==> src/rtl/seq_pattern_detector.sv <==
// seq_pattern_detector: serial detector for a runtime-programmable PAT_LEN-bit pattern with a saturating match count
module seq_pattern_detector #(
    parameter int                 PAT_LEN     = 4,
    parameter logic [PAT_LEN-1:0] DEF_PATTERN = PAT_LEN'(4'b1010),
    parameter int                 CNT_W       = 8
) (
    input  logic               clk,
    input  logic               reset,
    input  logic               din,
    input  logic               din_valid,
    input  logic               overlap_en,
    input  logic               cfg_load,
    input  logic [PAT_LEN-1:0] cfg_pattern,
    input  logic               cnt_clr,
    output logic               y,
    output logic [CNT_W-1:0]   match_cnt,
    output logic               cnt_sat
);
    localparam int FW = $clog2(PAT_LEN);
    localparam logic [FW-1:0] FULL = FW'(PAT_LEN - 1);

    logic [PAT_LEN-2:0] hist;
    logic [FW-1:0]      fill;
    logic [PAT_LEN-1:0] pat_reg;
    logic [PAT_LEN-1:0] cand;
    logic               hit;
    logic [CNT_W-1:0]   cnt_nxt;

    // fill gates the compare so an all-zero pattern cannot alias the cleared history
    always_comb begin
        cand    = {hist, din};
        hit     = din_valid && !cfg_load && (fill == FULL) && (cand == pat_reg);
        cnt_nxt = cnt_clr ? '0 : (hit && !(&match_cnt)) ? match_cnt + 1'b1 : match_cnt;
    end

    always_ff @(posedge clk or negedge reset) begin
        if (!reset) begin
            hist      <= '0;
            fill      <= '0;
            pat_reg   <= DEF_PATTERN;
            y         <= 1'b0;
            match_cnt <= '0;
            cnt_sat   <= 1'b0;
        end else begin
            if (cfg_load) begin
                pat_reg <= cfg_pattern;
                hist    <= '0;
                fill    <= '0;
            end else if (din_valid) begin
                hist <= (hit && !overlap_en) ? '0 : cand[PAT_LEN-2:0];
                fill <= (hit && !overlap_en) ? '0 : (fill == FULL) ? fill : fill + 1'b1;
            end
            y         <= hit;
            match_cnt <= cnt_nxt;
            cnt_sat   <= &cnt_nxt;
        end
    end
endmodule

==> config.mk <==
export PLATFORM = ihp-sg13g2
export DESIGN_NAME = seq_pattern_detector
export DESIGN_NICKNAME = d
export VERILOG_FILES = /design/src/rtl/seq_pattern_detector.sv
export SDC_FILE = /design/constraint.sdc
export NUM_CORES = 1
export LEC_CHECK = 0
export BUFFER_PORTS_ARGS = -buffer_cell sg13g2_buf_2
export CAP_MARGIN = 30
export CORE_AREA = 18 18 81 84
export DETAILED_ROUTE_END_ITERATION = 10
export DIE_AREA = 0 0 99 102
export GPL_ROUTABILITY_DRIVEN = 0
export PLACE_DENSITY = 0.66
export SYNTH_ARGS = -nofsm -noshare
export SYNTH_HDL_FRONTEND = slang
export SYNTH_SLANG_ARGS = --single-unit
==> constraint.sdc <==
create_clock -name clk -period 1.7 [get_ports clk]
set_input_delay 0.17 -clock clk [delete_from_list [all_inputs] [get_ports clk]]
set_output_delay 0.17 -clock clk [all_outputs]
set_load 0.01 [all_outputs]
==> reports/metrics.cfg <==
[power_and_ir_drop]
leakage_uw = 0.1374
ir_drop_mv = 2.827
powerDensity_nw_per_um2 = 425.7
total_power_uw = 819.5

[routing]
wl_um = 2961
route.metal3.wl_um = 1320
drt_iter0_drc = 77
wl_per_cell_um = 24.27
dr_total_vias = 769
vias_per_cell = 6.303
metal4_length_um = 111
ant_nets = 0
first_pass_iters = 4
wl_metal2_um = 1523
post-route-drc-count = 0

[sta]
hold_viol = 0
setup_violations = 0
finalSetupTns_ns = 0
worst_pin_slew_ns = 0.3176
fmax_ghz = 0.8073
period_share = 0.7286
drv_slew = 0
finalCriticalPeriod_ns = 1.239
drv_fanout = 0
rsz0062_at_grt = no
finClkSkew_ns = 0.005696
slew_headroom = 0.8733

[floorplanning]
initial_core_util = 0.4167
n_tap_cell = 0
die_h_um = 102
die_w_um = 99
ios = 21
core-area_um2 = 4010
rows = 17
die-area_um2 = 10100

[final_layout]
area_growth_pct = 15.20
diodes = 0
drive_gt1_frac = 0.2131
largest_register_ffs = 8
fin_nets = 134

[global_routing]
grt_pass1_wl_um = 4824
antenna_found_initial = 0
grt_util_all_layers = 0.04516
grt_max_degree = 9
grt.overflow.total = 0
grt_pass1_vias = 793

[logic_synthesis]
synth.yosys.seq_area_share = 0.5570
synth_fp_nets = 104
ys_ff_latch = 19
synthDistinctLibCells = 21
yosysWarnings = 1
syn_area_um2 = 1671
avgSynthCellArea_um2 = 17.97
postSynthCellCount = 93

[cts]
numCtsBuffers = 5
cts_buffer_depth = 2
ctsResizeCount = 0
post_cts.repair.setup_buffers = 0
clock_latency_ns = 0.19
ctsHoldBuffers = 0
ctsRootBufferMaster = buf_2
cts-htree-levels = 2
numClockSinks = 19
cts.reportedPaths.clkPinSlew_ns = 0.06
cts_tree = done

[worst_setup_path]
crit_chain = xor2_1 > nand4_1 > nor4_2 > and3_1 > nor3_1
setup.worst_path.class = flop to flop
cp.required_ns = 1.79
cp-end-kind = flop
cp_data_arrival_time_ns = 1.32
crit_slowest_cell = nand4_1
start_kind = flop
path_max_fanout = 6
cpPeakStageDelay_ns = 0.31

[placed_design]
io_buffer_count = 20
hpwl_um = 2226

[flow_run]
max-cap-violations = 0

[worst_hold_path]
min_path_type = input port to flop

[run_status]
outcome = finished, final reports clean

cell usage in the layout (no fill, tap or decap), drive strengths merged:
master,Yosys,layout
a21oi,11,11
buf,1,29
dfrbpq,19,19
nor2b,4,4
nand2b,5,5
and4,3,3
nand4,4,4
nor2,11,11
or2,1,1
o21ai,2,2
nand3,5,5
mux2,3,3
inv,4,5
a221oi,1,1
and3,2,2
nand2,3,3
nor4,2,2
nor3,6,6
xnor2,4,4
xor2,2,2
layout make-up:
| cell class | count | area, um2 |
|---|---|---|
| Fill cell | 238 | 2085 |
| Sequential cell | 19 | 930.8 |
| Multi-Input combinational cell | 69 | 711.2 |
| Timing Repair Buffer | 24 | 210.5 |
| Clock buffer | 5 | 45.36 |
| Inverter | 4 | 21.77 |
| Clock inverter | 1 | 5.443 |
stage by stage:
stage / utilization / setup slack (ns) / cell area (um2) / hold WS [ns] / cells
6_report: 0.4801 / 0.4614 / 1925 / 0.09943 / 122
5_1_grt: 0.4801 / 0.3522 / 1925 / 0.07881 / 122
4_1_cts: 0.4801 / 0.4570 / 1925 / 0.1016 / 122
3_5_place_dp: 0.4674 / 0.4731 / 1874 / 0.3068 / 116
3_3_place_gp: 0.4674 / 0.5086 / 1874 / 0.3028 / 116
2_1_floorplan: - / 0.6028 / 1671 / 0.2228 / 93
final timing paths:
path	start	to	slack, ns	cells past startpoint
worst max-delay path	hist[0]	match_cnt[6]	0.46	5
worst min register to register	fill[0]	fill[0]	0.32	2
min in group asynchronous	reset	pat_reg[3]	0.20	1
worst max register to register	hist[0]	match_cnt[6]	0.46	5
worst min-delay path	cfg_pattern[1]	pat_reg[1]	0.1	2
max in group asynchronous	reset	match_cnt[2]	1.20	2
worst max-delay path, delay by kind of cell (launching register included):
family / cells / cell delay (ns)
DFF: 1 / 0.22
and+or+nand+nor: 4 / 0.78
xor gates and xnor gates: 1 / 0.13
synthesized netlist by cell type:
cell type | instances | share of area
nor2_1 | 11 | 0.048
and3_1 | 2 | 0.015
mux2_1 | 3 | 0.033
a21oi_1 | 11 | 0.060
inv_1 | 4 | 0.013
buf_1 | 1 | 0.0043
a221oi_1 | 1 | 0.0087
nand3_1 | 5 | 0.027
o21ai_1 | 2 | 0.011
nand4_1 | 4 | 0.026
nand2_1 | 3 | 0.013
xnor2_1 | 4 | 0.035
dfrbpq_1 | 19 | 0.56
nor4_2 | 1 | 0.013
nor4_1 | 1 | 0.0065
or2_1 | 1 | 0.0054
nor3_1 | 6 | 0.033
and4_1 | 3 | 0.026
nand2b_1 | 5 | 0.027
xor2_1 | 2 | 0.017
nor2b_1 | 4 | 0.022
per-layer routing:
metal | vias to the layer above | part of all wire | GRT usage
Metal1 | 400 | - | -
Metal2 | 345 | 0.51 | 0.1105
Metal4 | 2 | 0.037 | 0
Metal3 | 22 | 0.45 | 0.07358
Metal5 | - | 0.0017 | 0
where the power goes:
part | internal [uW] | total (uW) | switching, uW
registers | 614 | 620 | 6.46
clock network | 60.2 | 154 | 94.0
logic | 21.4 | 44.9 | 23.5
total | 695 | 820 | 124
logic make-up after synthesis:
family | Yosys count | share of synthesized area
and+or+nand+nor | 46 | 0.2617
DFF | 19 | 0.5570
AOI/OAI and AO/OA | 14 | 0.07926
xor gates and xnor gates | 6 | 0.05212
buffers and inverters | 5 | 0.01737
muxes | 3 | 0.03257
Power figures use the tool's default switching activity.
